<file path="src/rtl/fb_rect_fill_if.sv">
// Command and pixel-write bundle for the rectangle fill engine.
// The engine takes the slave side; the command source/framebuffer side takes master.
interface fb_rect_fill_if #(
    parameter int FB_X = 1280,
    parameter int FB_Y = 720
);
    localparam int X_BITS       = $clog2(FB_X);
    localparam int Y_BITS       = $clog2(FB_Y);
    localparam int FB_ADDR_BITS = $clog2(FB_X * FB_Y);

    logic                    cmd_valid_i;
    logic                    cmd_ready_o;
    logic [X_BITS:0]         cmd_x_i;
    logic [Y_BITS:0]         cmd_y_i;
    logic [X_BITS:0]         cmd_w_i;
    logic [Y_BITS:0]         cmd_h_i;
    logic [23:0]             cmd_color_i;
    logic [FB_ADDR_BITS-1:0] pxl_addr_o;
    logic [23:0]             pxl_data_o;
    logic                    pxl_en_o;
    logic                    busy_o;
    logic                    done_o;

    modport slave (
        input  cmd_valid_i, cmd_x_i, cmd_y_i, cmd_w_i, cmd_h_i, cmd_color_i,
        output cmd_ready_o, pxl_addr_o, pxl_data_o, pxl_en_o, busy_o, done_o
    );

    modport master (
        output cmd_valid_i, cmd_x_i, cmd_y_i, cmd_w_i, cmd_h_i, cmd_color_i,
        input  cmd_ready_o, pxl_addr_o, pxl_data_o, pxl_en_o, busy_o, done_o
    );
endinterface

</file>
<file path="src/rtl/fb_rect_fill.sv">
// Rectangle fill engine: clips a command to the framebuffer and streams one
// linear-address pixel write per cycle, row-major, with no multiply in the loop.
module fb_rect_fill #(
    parameter int FB_X = 1280,
    parameter int FB_Y = 720
) (
    input  logic          clk_i,
    input  logic          rst_n_i,
    fb_rect_fill_if.slave bus
);
    localparam int X_BITS       = $clog2(FB_X);
    localparam int Y_BITS       = $clog2(FB_Y);
    localparam int FB_ADDR_BITS = $clog2(FB_X * FB_Y);
    localparam int XW           = X_BITS + 1;
    localparam int YW           = Y_BITS + 1;
    localparam int AW           = FB_ADDR_BITS;

    typedef enum logic [1:0] {IDLE, CLIP, FILL, DONE} state_t;
    state_t state, state_nxt;

    logic [XW-1:0] x_r, w_r, w_eff, col, w_rem, w_clip;
    logic [YW-1:0] y_r, h_r, h_eff, row, h_rem, h_clip;
    logic [AW-1:0] start_addr, row_step;
    logic          drop, col_end, last;

    assign bus.cmd_ready_o = (state == IDLE);

    always_comb begin
        // Remaining span is only meaningful when the origin is on-screen.
        w_rem      = XW'(FB_X) - x_r;
        h_rem      = YW'(FB_Y) - y_r;
        w_clip     = (w_r < w_rem) ? w_r : w_rem;
        h_clip     = (h_r < h_rem) ? h_r : h_rem;
        drop       = (x_r >= XW'(FB_X)) || (y_r >= YW'(FB_Y)) ||
                     (w_r == '0) || (h_r == '0);
        start_addr = AW'(y_r) * AW'(FB_X) + AW'(x_r);
        row_step   = AW'(FB_X) - AW'(w_eff) + AW'(1);
        col_end    = (col == w_eff - XW'(1));
        last       = col_end && (row == h_eff - YW'(1));

        state_nxt = state;
        case (state)
            IDLE:    if (bus.cmd_valid_i) state_nxt = CLIP;
            CLIP:    state_nxt = drop ? DONE : FILL;
            FILL:    if (last) state_nxt = DONE;
            DONE:    state_nxt = IDLE;
            default: state_nxt = IDLE;
        endcase
    end

    always_ff @(posedge clk_i or negedge rst_n_i) begin
        if (!rst_n_i) state <= IDLE;
        else          state <= state_nxt;
    end

    always_ff @(posedge clk_i or negedge rst_n_i) begin
        if (!rst_n_i) begin
            x_r            <= '0;
            y_r            <= '0;
            w_r            <= '0;
            h_r            <= '0;
            w_eff          <= '0;
            h_eff          <= '0;
            col            <= '0;
            row            <= '0;
            bus.pxl_addr_o <= '0;
            bus.pxl_data_o <= '0;
            bus.pxl_en_o   <= 1'b0;
            bus.busy_o     <= 1'b0;
            bus.done_o     <= 1'b0;
        end else begin
            bus.busy_o <= (state_nxt != IDLE);
            bus.done_o <= 1'b0;
            case (state)
                IDLE: if (bus.cmd_valid_i) begin
                    x_r            <= bus.cmd_x_i;
                    y_r            <= bus.cmd_y_i;
                    w_r            <= bus.cmd_w_i;
                    h_r            <= bus.cmd_h_i;
                    bus.pxl_data_o <= bus.cmd_color_i;
                end
                CLIP: begin
                    w_eff <= w_clip;
                    h_eff <= h_clip;
                    col   <= '0;
                    row   <= '0;
                    if (drop) begin
                        bus.done_o <= 1'b1;
                    end else begin
                        bus.pxl_addr_o <= start_addr;
                        bus.pxl_en_o   <= 1'b1;
                    end
                end
                FILL: begin
                    if (last) begin
                        bus.pxl_en_o <= 1'b0;
                        bus.done_o   <= 1'b1;
                    end else if (col_end) begin
                        col            <= '0;
                        row            <= row + YW'(1);
                        bus.pxl_addr_o <= bus.pxl_addr_o + row_step;
                    end else begin
                        col            <= col + XW'(1);
                        bus.pxl_addr_o <= bus.pxl_addr_o + AW'(1);
                    end
                end
                default: ;
            endcase
        end
    end
endmodule

</file>
<file path="src/flat_wrapper.sv">
// flat-port wrapper written by rule: the top's interface ports become plain ports
module fb_rect_fill_flat 
#(
    parameter int FB_X = 1280,
    parameter int FB_Y = 720
)
  (clk_i, rst_n_i, bus_cmd_valid_i, bus_cmd_x_i, bus_cmd_y_i, bus_cmd_w_i, bus_cmd_h_i, bus_cmd_color_i, bus_cmd_ready_o, bus_pxl_addr_o, bus_pxl_data_o, bus_pxl_en_o, bus_busy_o, bus_done_o);
  fb_rect_fill_if #(.FB_X(FB_X), .FB_Y(FB_Y)) bus_i ();
  input  logic clk_i;
  input  logic rst_n_i;
  input wire logic [$bits(bus_i.cmd_valid_i)-1:0] bus_cmd_valid_i;
  input wire logic [$bits(bus_i.cmd_x_i)-1:0] bus_cmd_x_i;
  input wire logic [$bits(bus_i.cmd_y_i)-1:0] bus_cmd_y_i;
  input wire logic [$bits(bus_i.cmd_w_i)-1:0] bus_cmd_w_i;
  input wire logic [$bits(bus_i.cmd_h_i)-1:0] bus_cmd_h_i;
  input wire logic [$bits(bus_i.cmd_color_i)-1:0] bus_cmd_color_i;
  output wire logic [$bits(bus_i.cmd_ready_o)-1:0] bus_cmd_ready_o;
  output wire logic [$bits(bus_i.pxl_addr_o)-1:0] bus_pxl_addr_o;
  output wire logic [$bits(bus_i.pxl_data_o)-1:0] bus_pxl_data_o;
  output wire logic [$bits(bus_i.pxl_en_o)-1:0] bus_pxl_en_o;
  output wire logic [$bits(bus_i.busy_o)-1:0] bus_busy_o;
  output wire logic [$bits(bus_i.done_o)-1:0] bus_done_o;
  assign bus_i.cmd_valid_i = bus_cmd_valid_i;
  assign bus_i.cmd_x_i = bus_cmd_x_i;
  assign bus_i.cmd_y_i = bus_cmd_y_i;
  assign bus_i.cmd_w_i = bus_cmd_w_i;
  assign bus_i.cmd_h_i = bus_cmd_h_i;
  assign bus_i.cmd_color_i = bus_cmd_color_i;
  assign bus_cmd_ready_o = bus_i.cmd_ready_o;
  assign bus_pxl_addr_o = bus_i.pxl_addr_o;
  assign bus_pxl_data_o = bus_i.pxl_data_o;
  assign bus_pxl_en_o = bus_i.pxl_en_o;
  assign bus_busy_o = bus_i.busy_o;
  assign bus_done_o = bus_i.done_o;
  fb_rect_fill #(.FB_X(FB_X), .FB_Y(FB_Y)) u_core (.clk_i(clk_i), .rst_n_i(rst_n_i), .bus(bus_i));
endmodule
</file>
<file path="config.mk">
export PLATFORM = ihp-sg13g2
export DESIGN_NAME = fb_rect_fill_flat
export DESIGN_NICKNAME = d
export VERILOG_FILES = /design/src/rtl/fb_rect_fill_if.sv /design/src/rtl/fb_rect_fill.sv /design/src/flat_wrapper.sv
export SDC_FILE = /design/constraint.sdc
export NUM_CORES = 1
export LEC_CHECK = 0
export ABC_AREA = 1
export BUFFER_PORTS_ARGS = -buffer_cell sg13g2_buf_2
export CAP_MARGIN = 20
export CORE_MARGIN = 25
export CORE_UTILIZATION = 35
export CTS_CLUSTER_SIZE = 4
export DETAILED_ROUTE_END_ITERATION = 8
export GPL_TIMING_DRIVEN = 0
export PLACE_DENSITY = 0.57
export SLEW_MARGIN = 20
export SYNTH_ARGS = -nofsm -noshare
export SYNTH_HDL_FRONTEND = slang
export SYNTH_SLANG_ARGS = --single-unit
</file>
<file path="constraint.sdc">
create_clock -name clk_i -period 3 [get_ports clk_i]
set_input_delay 0.15 -clock clk_i [delete_from_list [all_inputs] [get_ports clk_i]]
set_output_delay 0.15 -clock clk_i [all_outputs]
set_load 0.02 [all_outputs]
</file>
After elaboration in Yosys (flattened, before gate mapping)
Cells that the tools add are included.
{"block": "classes", "n_addsub": 11, "mul": 1, "magnitude_cmp": 4, "n_eq_ne": 9, "mux": 22, "n_reduce_logical": 14}
{"operator": "$mux W20", "count": 3}
{"operator": "$add A20 B1 Y20 const B", "count": 2}
{"operator": "$pmux W20 S2", "count": 1}
{"operator": "$mux W12", "count": 3}
{"operator": "$mux W11", "count": 3}
{"operator": "$pmux W12 S2", "count": 1}
{"operator": "$pmux W11 S2", "count": 1}
{"operator": "$add A20 B12 Y20", "count": 1}
{"operator": "$add A20 B20 Y20", "count": 1}
{"operator": "$sub A11 B12 Y13 const A", "count": 1}
{"operator": "$add A12 B1 Y12 const B", "count": 1}
{"operator": "$eq A12 B12 Y1", "count": 1}
{"operator": "$ge A12 B11 Y1 const B", "count": 1}
{"operator": "$logic_not A12 Y1", "count": 1}
{"operator": "$lt A12 B12 Y1", "count": 1}
{"operator": "$mul A11 B3 Y12 const B", "count": 1}
{"operator": "$sub A11 B12 Y12 const A", "count": 1}
{"operator": "$sub A12 B1 Y12 const B", "count": 1}
{"operator": "$add A11 B1 Y11 const B", "count": 1}
{"operator": "$eq A11 B11 Y1", "count": 1}
{"operator": "$ge A11 B10 Y1 const B", "count": 1}
{"operator": "$logic_not A11 Y1", "count": 1}
{"operator": "$lt A11 B11 Y1", "count": 1}
{"operator": "$sub A10 B11 Y11 const A", "count": 1}
{"operator": "other kinds (15)", "count": 30}
{"block": "word_totals", "regBits": 141, "inputBits": 73, "elab_cells": 75}

Logic depth before layout (Yosys ltp)
Gate-level depths: netlist (run 1).
{"block": "logic_depth", "word_depth": 7, "ltp_mapped": 29, "depth_no_buf": 28}

Worst setup path before layout (run 1)
No wires, ideal clock.
{"block": "synth_timing", "path_type": "register -> register", "start": "reg, netlist name u_core.bus.pxl_addr_o[1]", "end": "reg, netlist name u_core.bus.pxl_addr_o[19]", "arrival_ns": 2.043, "t_required_ns": 2.875, "setup_slack_ns": 0.832, "stages_incl_launch_ff": 26, "path_cell_list": "dfrbpq_1 nand2_2 nor2_1 inv_1 nor2_2 inv_1 nor2_1 inv_2 nor2_2 nand3_1 nor2_2 nand2_2 nor3_1 inv_2 nor2_2 inv_2 nor2_2 nand2_2 nor2_2 nand2_2 nor2b_1 inv_1 nor2_1 xnor2_1 a221oi_1 a21oi_1"}
{"block": "synth_between", "elab_chain_cells": 4, "elab_cells_between_ends": 5, "cone_classes": "add/sub: 2; mux: 3"}
{"item": "$add A20 B1 Y20 / $add A20 B20 Y20 (equally long branches)", "line": "fb_rect_fill.sv:104, fb_rect_fill.sv:101"}
{"item": "$mux W20 (*)", "line": "fb_rect_fill.sv:98", "source": "end else if (col_end) begin"}
{"item": "$mux W20 (*)", "line": "fb_rect_fill.sv:95", "source": "if (last) begin"}
{"item": "$pmux W20 S2 (*)", "line": "fb_rect_fill.sv:74", "source": "case (state)"}
Mark *: on every way between the ends. The rest lies on a longest branch, timed or not. The select of a mux whose other input is x is not followed.
A chain may end at the register's enable or synchronous reset.

Final worst setup path (run 1)
{"block": "layout_timing", "start": "reg u_core.w_eff[0]", "end": "reg, netlist name u_core.bus.pxl_addr_o[8]"}
{"block": "layout_between", "elab_chain_cells": 6, "elab_cells_between_ends": 11, "cone_classes": "add/sub: 4; eq/ne: 2; mux: 3; reduce/logical: 2"}
{"item": "from (decl)", "line": "fb_rect_fill.sv:21", "source": "logic [XW-1:0] x_r, w_r, w_eff, col, w_rem, w_clip;"}
{"item": "from (signal assigned)", "line": "fb_rect_fill.sv:83", "source": "w_eff <= w_clip;"}
{"item": "$sub A11 B12 Y13", "line": "fb_rect_fill.sv:37", "source": "row_step = AW'(FB_X) - AW'(w_eff) + AW'(1);"}
{"item": "$add A20 B1 Y20", "line": "fb_rect_fill.sv:37"}
{"item": "$add A20 B20 Y20", "line": "fb_rect_fill.sv:101", "source": "bus.pxl_addr_o <= bus.pxl_addr_o + row_step;"}
{"item": "$mux W20", "line": "fb_rect_fill.sv:98"}
{"item": "$mux W20", "line": "fb_rect_fill.sv:95"}
{"item": "$pmux W20 S2", "line": "fb_rect_fill.sv:74"}
Several ways; a longest one is shown, not always the timed one. The select of a mux whose other input is x is not followed.

==> results.ini, run 1 <==
[power]
pwr_density_cell_mw_per_mm2 = 569.5
ir_drop_mv = 8.841
p_leak_uw = 1.694

[global_route]
grtUsagemetal3_pct = 12.45
use_metal2_pct = 16.87
overflow = 0
grt_max_degree = 17
metal4_usage_pct = 0.1045
grt_first_pass_wirelength_mm = 59.03
grt_pass1_vias = 8833
grt_busiest_layer = Metal2
track_usage_pct = 7.250
antenna_found_initial = 0

[finish]
final_common_cell = inv_1
fin_area_mm2 = 0.02064
antenna_cells = 0
nNetsFinal = 1552
drive_gt1_share_pct = 15.50
layout_common_cells = inv_1, dfrbpq_1, nand2_1, buf_2, nor2_1
area_growth_pct = 26.23

[critical_path]
end_kind = flop
critPathMaxFanout = 8
regToRegSetupSlack_ns = 0.28
reg2reg_depth = 23
reg2reg_from = u_core.w_eff[0]$_DFFE_PN0P_
crit_path_start = u_core.w_eff[0]$_DFFE_PN0P_
cp.arrival_ns = 2.96
cp-start-kind = flop
crit_required_ns = 3.23
r2r-end = u_core.bus.pxl_addr_o[8]$_DFFE_PN0P_
crit_type = flop to flop

[synth]
synth-simple-area-share_pct = 20.97
synth_nets = 1246
syn_inst = 1173
synth.area.top_cells = dfrbpq_1, xnor2_1, o21ai_1
syn_area_mm2 = 0.01635
ys_ff_latch = 141
synthXorXnorAreaFrac_pct = 9.678
yosys-mux-area-fraction_pct = 4.440
synth.largest_area_cell = dfrbpq_1
synth_area_per_cell_um2 = 13.94
synth.distinct_cells = 32
synth_flop_cell = dfrbpq_1
yosysSeqAreaShare_pct = 42.25
synth_compound_area_share_pct = 13.85
yosys.area.top_type_share_pct = 42.25
synth_comb_area_leader = simple AND/OR/NAND/NOR gates
yosysWarnings = 1

[die]
core_area_mm2 = 0.04562
row_count = 56
die_area_mm2 = 0.07082
die_w_um = 266.1
start_util_pct = 35.83
fp.dieH_um = 266.1
num_io_pins = 121
taps = 0

[hold_path]
holdPathEnd = u_core.x_r[11]$_DFFE_PN0P_
hold_class = primary input to flop
hold_depth = 3
hold_start = bus_cmd_x_i[11]

[detailed_routing]
final_antenna_net_count = 0
wl_per_cell_um = 26.07
drt_wl_total_mm = 38.84
via_count = 8489
drt-initial-drc-count = 336
viasPerCell = 5.697
first_pass_iters = 5
drc_errors = 0

[timing]
skew_ns = 0.01206
setup_viol = 0
fmax_ghz = 0.3670
period_share_pct = 90.83
setup_tns_ns = 0
worst_pin_slew_ns = 0.3365
rsz0062_at_grt = false
hold_viol_final = 0
maxSlewViolCount = 0
drv_fanout = 1
max-slew-margin-rel_pct = 86.58
period_needed_ns = 2.725

[clock_tree]
clockBufferDepth = 3
cts_buffers = 49
clk_pin_slew_ns = 0.03
clkLatencyLatePin_ns = 0.37
clock_sinks = 141
cts_tree = done
htree_levels = 5
cts_root_buf = buf_8

[placed_design]
port_buffers = 120
dp_hpwl_mm = 30.84
routabilityCongestion = 0.5223
place_area_mm2 = 0.01786

[job]
cap_viol_max_count = 0

[outcome]
status = finished with violations
violations = max-fanout violations

[power breakdown]
group	internal (µW)	total, µW	switching (µW)
registers	3680	4070	384
clock network	1590	2300	703
logic	2110	5380	3270
[worst max-delay path by stage]
stage	to	slack, ns	depth (start not counted)
6_report	u_core.bus.pxl_addr_o[8]$_DFFE_PN0P_	0.28	23
2_1_floorplan	u_core.bus.pxl_addr_o[19]$_DFFE_PN0P_	0.83	25
4_1_cts	u_core.bus.pxl_addr_o[8]$_DFFE_PN0P_	0.09	27
3_3_place_gp	u_core.bus.pxl_addr_o[15]$_DFFE_PN0P_	0.41	18
3_5_place_dp	u_core.bus.pxl_addr_o[8]$_DFFE_PN0P_	-0.02	23
5_1_grt	u_core.bus.pxl_addr_o[8]$_DFFE_PN0P_	0.03	24
[layer usage]
layer	part of all wire, %	vias to the layer above	wire [µm]
Metal5	0	-	0
Metal4	2.6	0	1005
Metal1	-	4523	-
Metal3	47	145	18210
Metal2	51	3821	19630
[worst max-delay path, stage by stage (launching register included)]
cell	delay (ns)
dfrbpq_1	0.22
nor2_2	0.11
nand3_1	0.09
buf_4	0.11
nor2_2	0.05
nand2_2	0.07
nor2_2	0.08
inv_2	0.04
nor2_2	0.06
inv_2	0.04
nor2_2	0.09
inv_2	0.05
nor2_2	0.10
inv_2	0.05
o21ai_1	0.09
nand3_1	0.15
nor4_2	0.24
nor2_1	0.12
buf_4	0.10
buf_2	0.13
buf_1	0.13
buf_2	0.15
a221oi_1	0.24
a22oi_1	0.10
[flip-flops by register name, summed over array words and instances (netlist names)]
register / flops
u_core.col: 12
u_core.bus.pxl_en_o: 1
u_core.bus.pxl_data_o: 24
u_core.w_r: 12
u_core.x_r: 12
u_core.h_r: 11
u_core.state: 2
u_core.bus.busy_o: 1
u_core.w_eff: 12
u_core.h_eff: 11
u_core.row: 11
u_core.bus.done_o: 1
u_core.y_r: 11
u_core.bus.pxl_addr_o: 20
[cell usage after synthesis, drive strengths merged (6+ instances only)]
cell type,instances
xnor2,85
nand3,47
a22oi,13
o21ai,115
nand2b,10
buf,51
nor2,141
xor2,24
nand2,147
inv,181
and2,6
nor4,12
nor2b,14
nor3,18
nand4,9
a221oi,12
dfrbpq,141
mux2,40
a21oi,97
[cells by family after synthesis]
| family | after synthesis |
|---|---|
| compound gates | 239 |
| xor+xnor | 109 |
| buf+inv | 232 |
| flops | 141 |
| mux | 40 |
| simple gates | 412 |
[stage by stage]
| stage | instances | setup slack [ns] | hold slack (ns) | power (µW) | util (%) |
|---|---|---|---|---|---|
| final | 1490 | 0.2750 | 0.005053 | 11750 | 45.23 |
| after global routing | 1490 | 0.03467 | 0.01115 | 12570 | 45.23 |
| after CTS | 1482 | 0.09134 | 0.006674 | 11780 | 45.05 |
| after detailed placement | 1351 | -0.02010 | 0.3011 | 9386 | 39.14 |
| after global placement | 1293 | 0.4075 | 0.2944 | 9202 | 38.22 |
| after floorplan | 1173 | 0.8322 | 0.2470 | 7816 | - |
[what timing repair did]
item	CTS	global route
pin swaps	1	5
endpoints found under the hold margin	68	0
resized for setup	1	7
setup buffers	1	8
setup endpoints to repair	1	18
hold buffers	68	0
[final cells by class]
class	count	area, µm²
fill	2754	24990
multi-input combinational	800	8011
sequential	141	6907
timing repair buffer	255	2700
clock buffer	49	1504
inverter	181	1009
buffer	51	433.6
clock inverter	13	70.76
Note: power is estimated with default switching activity, not from simulation.
==> inputs of run 2 (changes only) <==
- CORE_MARGIN: 25 -> 20
==> run 2 against run 1 <==
- the flow still finishes with violations (max-fanout violations)
- first-iteration DRC count increased by 11%
- sequential cell count did not move
- critical endpoint is now u_core.bus.pxl_addr_o[19]$_DFFE_PN0P_
- via count up 0.46%
- core utilization about the same
- worst hold slack better by 0.16 ns
- clock skew down 0.0050 ns
- sequential power about the same
- setup slack got worse by 0.075 ns
- die area fell by 7.4%
==> results.ini, run 2 (synthesis gave the netlist of run 1 again) <==
[finish]
drive_gt1_share_pct = 15.33  ; -0.17 points
final_common_cell = inv_1
fin_area_mm2 = 0.02062  ; about the same
layout_common_cells = inv_1, dfrbpq_1, nand2_1, buf_2, nor2_1
nNetsFinal = 1549  ; -0.19%
area_growth_pct = 26.14  ; about the same
reg_top3 = u_core.bus.pxl_data_o: 24 flops, u_core.bus.pxl_addr_o: 20 flops
antenna_cells = 0  ; unchanged
regMostFlops = u_core.bus.pxl_data_o
largest_reg_flops = 24  ; unchanged
fill_cells = 2822  ; +2.5%

[power]
p_sw_uw = 4353  ; -0.11%
swShare_pct = 37.09  ; about the same
p_int_uw = 7383  ; -0.11%
ir_drop_mv = 9.447  ; +6.9%
pwr_density_cell_mw_per_mm2 = 569.2  ; about the same
power.share.sequential_pct = 34.7  ; about the same
clkPwrFrac_pct = 19.6  ; about the same
p_leak_uw = 1.682  ; -0.69%
comb_power_share_pct = 45.7  ; about the same
totalPowerFinal_uw = 11740  ; -0.11%

[detailed_routing]
drc_errors = 0  ; unchanged
drt_wl_total_mm = 38.41  ; -1.1%
viasPerCell = 5.735  ; +0.66%
drt-initial-drc-count = 372  ; +11%
via_count = 8528  ; +0.46%
first_pass_iters = 5  ; unchanged
wl_per_cell_um = 25.83  ; -0.91%
final_antenna_net_count = 0  ; unchanged

[clock_tree]
clk_pin_slew_ns = 0.03  ; about the same
cts_root_buf = buf_8
cts_buffers = 49  ; unchanged
htree_levels = 5  ; unchanged
clkLatencyLatePin_ns = 0.38  ; about the same
cts_tree = done
clockBufferDepth = 3  ; unchanged
clock_sinks = 141  ; unchanged

[global_route]
grt_max_degree = 17  ; unchanged
grt_pass1_vias = 8833  ; unchanged
grt_first_pass_wirelength_mm = 59.34  ; +0.53%
overflow = 0  ; unchanged
antenna_found_initial = 0  ; unchanged
track_usage_pct = 7.858  ; +0.61 points

[die]
die_area_mm2 = 0.06560  ; -7.4%
start_util_pct = 35.83  ; unchanged
core_area_mm2 = 0.04562  ; unchanged
num_io_pins = 121  ; unchanged
taps = 0  ; unchanged
row_count = 56  ; unchanged
die_w_um = 256.1  ; -3.8%
fp.dieH_um = 256.1  ; -3.8%

[job]
cap_viol_max_count = 0  ; unchanged

[timing]
period_needed_ns = 2.800  ; +0.07477 ns
drv_fanout = 1  ; unchanged
period_share_pct = 93.32  ; +2.5 points
maxSlewViolCount = 0  ; unchanged
holdWs_ns = 0.1681  ; +0.1631 ns
setup_tns_ns = 0  ; unchanged
max-slew-margin-rel_pct = 85.75  ; -0.83 points
fmax_ghz = 0.3572  ; -2.7%
setup_viol = 0  ; unchanged
timing.final.ws_setup_ns = 0.2003  ; -0.07477 ns
rsz0062_at_grt = false
hold_viol_final = 0  ; unchanged
skew_ns = 0.007087  ; -0.004977 ns
worst_pin_slew_ns = 0.3574  ; +0.02090 ns

[critical_path]
cp_common_cell = nor2_2
cpPeakStageDelay_ns = 0.22  ; -0.02 ns
end_kind = flop
crit_required_ns = 3.25  ; +0.02 ns
crit_type = flop to flop
reg2reg_depth = 27  ; +17%
crit_family = simple AND/OR/NAND/NOR gates
reg2reg_from = u_core.w_eff[0]$_DFFE_PN0P_
critPathMaxFanout = 8  ; unchanged
cp.arrival_ns = 3.05  ; +0.09 ns
crit_buf_inv = 7  ; -2
cp-start-kind = flop
r2r-end = u_core.bus.pxl_addr_o[19]$_DFFE_PN0P_
crit_slowest_cell = dfrbpq_1
regToRegSetupSlack_ns = 0.20  ; -0.07 ns

[placed_design]
dp_hpwl_mm = 30.44  ; -1.3%
place_area_mm2 = 0.01786  ; unchanged
port_buffers = 120  ; unchanged
routabilityCongestion = 0.5391  ; +3.2%
dp_slack_ns = 0.02513  ; +0.04523 ns

[outcome]
violations = max-fanout violations
status = finished with violations

[hold_path]
hold_class = primary input to asynchronous set/reset pin

## run 2: cell count changes in the layout (fill, tap and decap cells not counted)
cell | before | now
buf_4 | 4 | 3
dlygate4sd3_1 | 68 | 70
buf_2 | 129 | 127
buf_1 | 103 | 101
## run 2: stage by stage
stage                     utilization [%]  instances
after floorplan                         -       1173
after global placement              38.22       1293
after detailed placement            39.14       1351
after CTS                           45.10       1483
after global routing                45.20       1487
final                               45.20       1487
## run 2: layout make-up
class                      instances  area, µm²  share of cell area (%)
clock buffer                      49       1504                   7.294
buffer                            51      433.6                   2.103
inverter                         181       1009                   4.892
multi-input combinational        800       8011                   38.85
sequential                       141       6907                   33.50
clock inverter                    13      70.76                  0.3432
timing repair buffer             252       2685                   13.02
## run 2: timing repair
action                                  CTS  global route
endpoints found under the setup margin    0            17
endpoints found under the hold margin    70             0
hold buffers                             70             0
gates resized for setup                   0             4
setup buffers                             0             4
## run 2: worst max-delay path by stage
| stage | cells after the start | startpoint | to |
|---|---|---|---|
| 6_report | 27 | u_core.w_eff[0]$_DFFE_PN0P_ | u_core.bus.pxl_addr_o[19]$_DFFE_PN0P_ |
| 5_1_grt | 23 | u_core.w_eff[0]$_DFFE_PN0P_ | u_core.bus.pxl_addr_o[8]$_DFFE_PN0P_ |
| 4_1_cts | 23 | u_core.w_eff[0]$_DFFE_PN0P_ | u_core.bus.pxl_addr_o[8]$_DFFE_PN0P_ |
| 3_5_place_dp | 23 | u_core.w_eff[0]$_DFFE_PN0P_ | u_core.bus.pxl_addr_o[8]$_DFFE_PN0P_ |
| 3_3_place_gp | 18 | u_core.w_eff[0]$_DFFE_PN0P_ | u_core.bus.pxl_addr_o[15]$_DFFE_PN0P_ |
| 2_1_floorplan | 25 | u_core.bus.pxl_addr_o[1]$_DFFE_PN0P_ | u_core.bus.pxl_addr_o[19]$_DFFE_PN0P_ |
## run 2: worst register-to-register path, stage delays in order, from the launching register on
cell	delay [ns]
dfrbpq_1	0.22
nor2_2	0.11
nand3_1	0.09
buf_4	0.11
nor2_2	0.05
nand2_2	0.07
nor2_2	0.08
inv_2	0.04
nor2_2	0.05
inv_2	0.04
nand2_1	0.07
inv_2	0.05
nor2_2	0.08
nor2_1	0.08
nor2_2	0.12
buf_8	0.11
buf_1	0.19
xnor2_1	0.21
inv_1	0.06
nor2_1	0.11
nand4_1	0.17
nand2_2	0.08
nand3_1	0.11
nand2_2	0.06
nand3_1	0.10
nand3_1	0.06
nand3_1	0.09
a21oi_1	0.08
## run 2: power groups by stage
stage / logic [µW] / registers (µW) / clock network, µW
6_report: 5360 / 4070 / 2310
3_3_place_gp: 5100 / 4100 / 0
5_1_grt: 6010 / 4140 / 2420
2_1_floorplan: 3670 / 4150 / 0
3_5_place_dp: 5300 / 4090 / 0
4_1_cts: 5380 / 4080 / 2330
## run 2: metal layers
layer / wire length, µm / GRT usage (%) / up-vias
Metal5: 32 / 0 / -
Metal2: 20000 / 19.21 / 3847
Metal4: 911 / 0 / 2
Metal1: - / - / 4518
Metal3: 17470 / 12.88 / 161
==> inputs of run 3 (changes only) <==
--- a/config.mk
+++ b/config.mk
@@ -10,9 +10,9 @@
 export CAP_MARGIN = 20
 export CORE_MARGIN = 20
-export CORE_UTILIZATION = 35
+export CORE_UTILIZATION = 45
 export CTS_CLUSTER_SIZE = 4
 export DETAILED_ROUTE_END_ITERATION = 8
 export GPL_TIMING_DRIVEN = 0
-export PLACE_DENSITY = 0.57
+export PLACE_DENSITY = 0.69
 export SLEW_MARGIN = 20
 export SYNTH_ARGS = -nofsm -noshare
==> constraint.sdc (replaced) <==
create_clock -name clk_i -period 3 [get_ports clk_i]
set_input_delay 0.15 -clock clk_i [delete_from_list [all_inputs] [get_ports clk_i]]
set_output_delay 0.15 -clock clk_i [all_outputs]
set_load 0.1 [all_outputs]
==> run 3 against run 2 <==
- the run still ends with max-fanout violations unresolved
- wire length down 2.8%
- setup slack better by 0.029 ns
- core utilization increased by 13 points
- die area down 19%
- global-route usage rose by 1.4 points
- sequential cell count stayed put
- total power is 7.4% higher
- maximum frequency is 1.1% higher
==> results.ini, run 3 (synthesis gave the netlist of run 1 again) <==
[power]
pwr_density_cell_mw_per_mm2 = 611.0  ; +7.3%
ir_drop_mv = 11.72  ; +24%
clkPwrFrac_pct = 18.1  ; -1.5 points
swShare_pct = 41.41  ; +4.3 points
p_int_uw = 7387  ; about the same
comb_power_share_pct = 49.7  ; +4.0 points
p_sw_uw = 5223  ; +20%
p_leak_uw = 1.060  ; -37%
power.share.sequential_pct = 32.2  ; -2.5 points
totalPowerFinal_uw = 12610  ; +7.4%

[critical_path]
cpPeakStageDelay_ns = 0.28  ; +0.06 ns
crit_required_ns = 3.23  ; -0.02 ns
crit_slowest_cell = nor4_2
crit_type = flop to flop
cp-start-kind = flop
cp_common_cell = nor2_2
path_cells = nor2_2 > nand3_1 > buf_4 > nor2_2 > nand2_2 > nor2_2 > inv_2 > nor2_2 > inv_2 > nor2_2 > inv_2 > nor2_2 > inv_2 > o21ai_1 > nand3_1 > nor4_2 > nor2_1 > buf_4 > buf_1 > buf_1 > buf_1 > a221oi_1 > a22oi_1
critPathMaxFanout = 8  ; unchanged
crit_family = simple AND/OR/NAND/NOR gates
crit_buf_inv = 9  ; +2
cp.arrival_ns = 3.00  ; -0.05 ns
end_kind = flop

[placed_design]
dp.cells = 1351  ; unchanged
port_buffers = 120  ; unchanged
routabilityCongestion = 0.5669  ; +5.2%
dp_slack_ns = 0.03758  ; +0.01245 ns
dp_hpwl_mm = 28.41  ; -6.7%

[finish]
drive_gt1_share_pct = 15.25  ; -0.088 points
reg_top3 = u_core.bus.pxl_data_o: 24 flops, u_core.bus.pxl_addr_o: 20 flops
area_growth_pct = 26.25  ; about the same
nNetsFinal = 1551  ; +0.13%
fin_cells = 1489  ; +0.13%
layout_common_cells = inv_1, dfrbpq_1, nand2_1, buf_2, nor2_1
final_common_cell = inv_1
largest_reg_flops = 24  ; unchanged
regMostFlops = u_core.bus.pxl_data_o
antenna_cells = 0  ; unchanged

[clock_tree]
cts_root_buf = buf_8
cts_tree = done
clock_sinks = 141  ; unchanged
clkLatencyLatePin_ns = 0.37  ; about the same
clockBufferDepth = 3  ; unchanged
clk_pin_slew_ns = 0.02  ; about the same
htree_levels = 5  ; unchanged
cts_buffers = 49  ; unchanged

[timing]
period_needed_ns = 2.771  ; -0.02911 ns
setup_tns_ns = 0  ; unchanged
worst_pin_slew_ns = 0.3391  ; -0.01826 ns
rsz0062_at_grt = false
fmax_ghz = 0.3609  ; +1.1%
hold_viol_final = 0  ; unchanged
max-slew-margin-rel_pct = 86.48  ; +0.73 points
drv_fanout = 1  ; unchanged
period_share_pct = 92.35  ; -0.97 points
maxSlewViolCount = 0  ; unchanged
holdWs_ns = 0.1848  ; +0.01663 ns
skew_ns = 0.01607  ; +0.008979 ns
timing.final.ws_setup_ns = 0.2294  ; +0.02911 ns
setup_viol = 0  ; unchanged

[global_route]
grt_pass1_vias = 8770  ; -0.71%
grt_first_pass_wirelength_mm = 57.93  ; -2.4%
grt_max_degree = 17  ; unchanged
track_usage_pct = 9.237  ; +1.4 points
antenna_found_initial = 0  ; unchanged
overflow = 0  ; unchanged

[die]
start_util_pct = 46.43  ; +11 points
taps = 0  ; unchanged
num_io_pins = 121  ; unchanged
die_w_um = 230.6  ; -10%
fp.dieH_um = 230.6  ; -10%
row_count = 49  ; -13%
core_area_mm2 = 0.03521  ; -23%
die_area_mm2 = 0.05318  ; -19%

[job]
cap_viol_max_count = 0  ; unchanged

[detailed_routing]
final_antenna_net_count = 0  ; unchanged
first_pass_iters = 5  ; unchanged
viasPerCell = 5.839  ; +1.8%
drc_errors = 0  ; unchanged
drt_wl_total_mm = 37.32  ; -2.8%
via_count = 8695  ; +2.0%
wl_per_cell_um = 25.07  ; -3.0%
drt-initial-drc-count = 482  ; +30%

[outcome]
violations = max-fanout violations
status = finished with violations

[hold_path]
hold_class = primary input to flop

[run 3: cell types whose count changed in the layout (fill, tap and decap cells not counted)]
| cell | previous run | this run |
|---|---|---|
| inv_1 | 183 | 184 |
| buf_2 | 127 | 126 |
| buf_1 | 101 | 104 |
| nor3_2 | 1 | 2 |
| inv_2 | 10 | 9 |
| nor3_1 | 17 | 16 |
[run 3: layer usage]
metal	vias to the layer above	global-route usage (%)	routed length, µm	part of all wire (%)
Metal2	3893	22.30	18870	51
Metal3	260	15.24	16970	45
Metal1	4540	-	-	-
Metal5	-	0	4	0.011
Metal4	2	0.1628	1488	4.0
[run 3: through the flow]
| stage | cell area [µm²] | util (%) |
|---|---|---|
| 3_5_place_dp | 17860 | 50.72 |
| 5_1_grt | 20640 | 58.62 |
| 2_1_floorplan | 16350 | - |
| 3_3_place_gp | 17440 | 49.53 |
| 4_1_cts | 20580 | 58.44 |
| 6_report | 20640 | 58.62 |
[run 3: power groups by stage]
stage	logic, µW	clock network (µW)	registers, µW
after floorplan	3690	0	5020
after global placement	5900	0	4080
after detailed placement	6140	0	4080
after CTS	6220	2310	4060
after global routing	6860	2400	4130
final	6260	2280	4060
[run 3: worst register-to-register path, stage delays in order (launching register included)]
cell	delay, ns
dfrbpq_1	0.21
nor2_2	0.11
nand3_1	0.09
buf_4	0.11
nor2_2	0.05
nand2_2	0.07
nor2_2	0.08
inv_2	0.04
nor2_2	0.05
inv_2	0.04
nor2_2	0.09
inv_2	0.04
nor2_2	0.11
inv_2	0.05
o21ai_1	0.09
nand3_1	0.14
nor4_2	0.28
nor2_1	0.13
buf_4	0.11
buf_1	0.17
buf_1	0.14
buf_1	0.17
a221oi_1	0.20
a22oi_1	0.08
[run 3: worst paths after layout]
path                                            startpoint                                    to  slack (ns)  cells past startpoint
max in group asynchronous                          rst_n_i             u_core.h_r[0]$_DFFE_PN0P_        1.84                      6
min in group asynchronous                          rst_n_i            u_core.x_r[11]$_DFFE_PN0P_        0.33                      3
hold reg to reg            u_core.bus.pxl_en_o$_DFFE_PN0P_       u_core.bus.pxl_en_o$_DFFE_PN0P_        0.31                      2
setup / recovery               u_core.w_eff[0]$_DFFE_PN0P_  u_core.bus.pxl_addr_o[8]$_DFFE_PN0P_        0.23                     23
setup reg to reg               u_core.w_eff[0]$_DFFE_PN0P_  u_core.bus.pxl_addr_o[8]$_DFFE_PN0P_        0.23                     23
hold / removal                             bus_cmd_valid_i             u_core.state[0]$_DFF_PN0_        0.18                      4
[run 3: layout make-up]
class	instances	area [µm²]
buffer	51	433.6
clock buffer	49	1504
clock inverter	13	70.76
fill	1882	14570
inverter	181	1007
multi-input combinational	800	8018
sequential	141	6907
timing repair buffer	254	2698
[run 3: timing repair]
action | in CTS | in global routing
hold buffers | 70 | 0
gates resized for setup | 0 | 3
setup buffers | 0 | 6
endpoints found under the hold margin | 70 | 0
endpoints found under the setup margin | 0 | 16
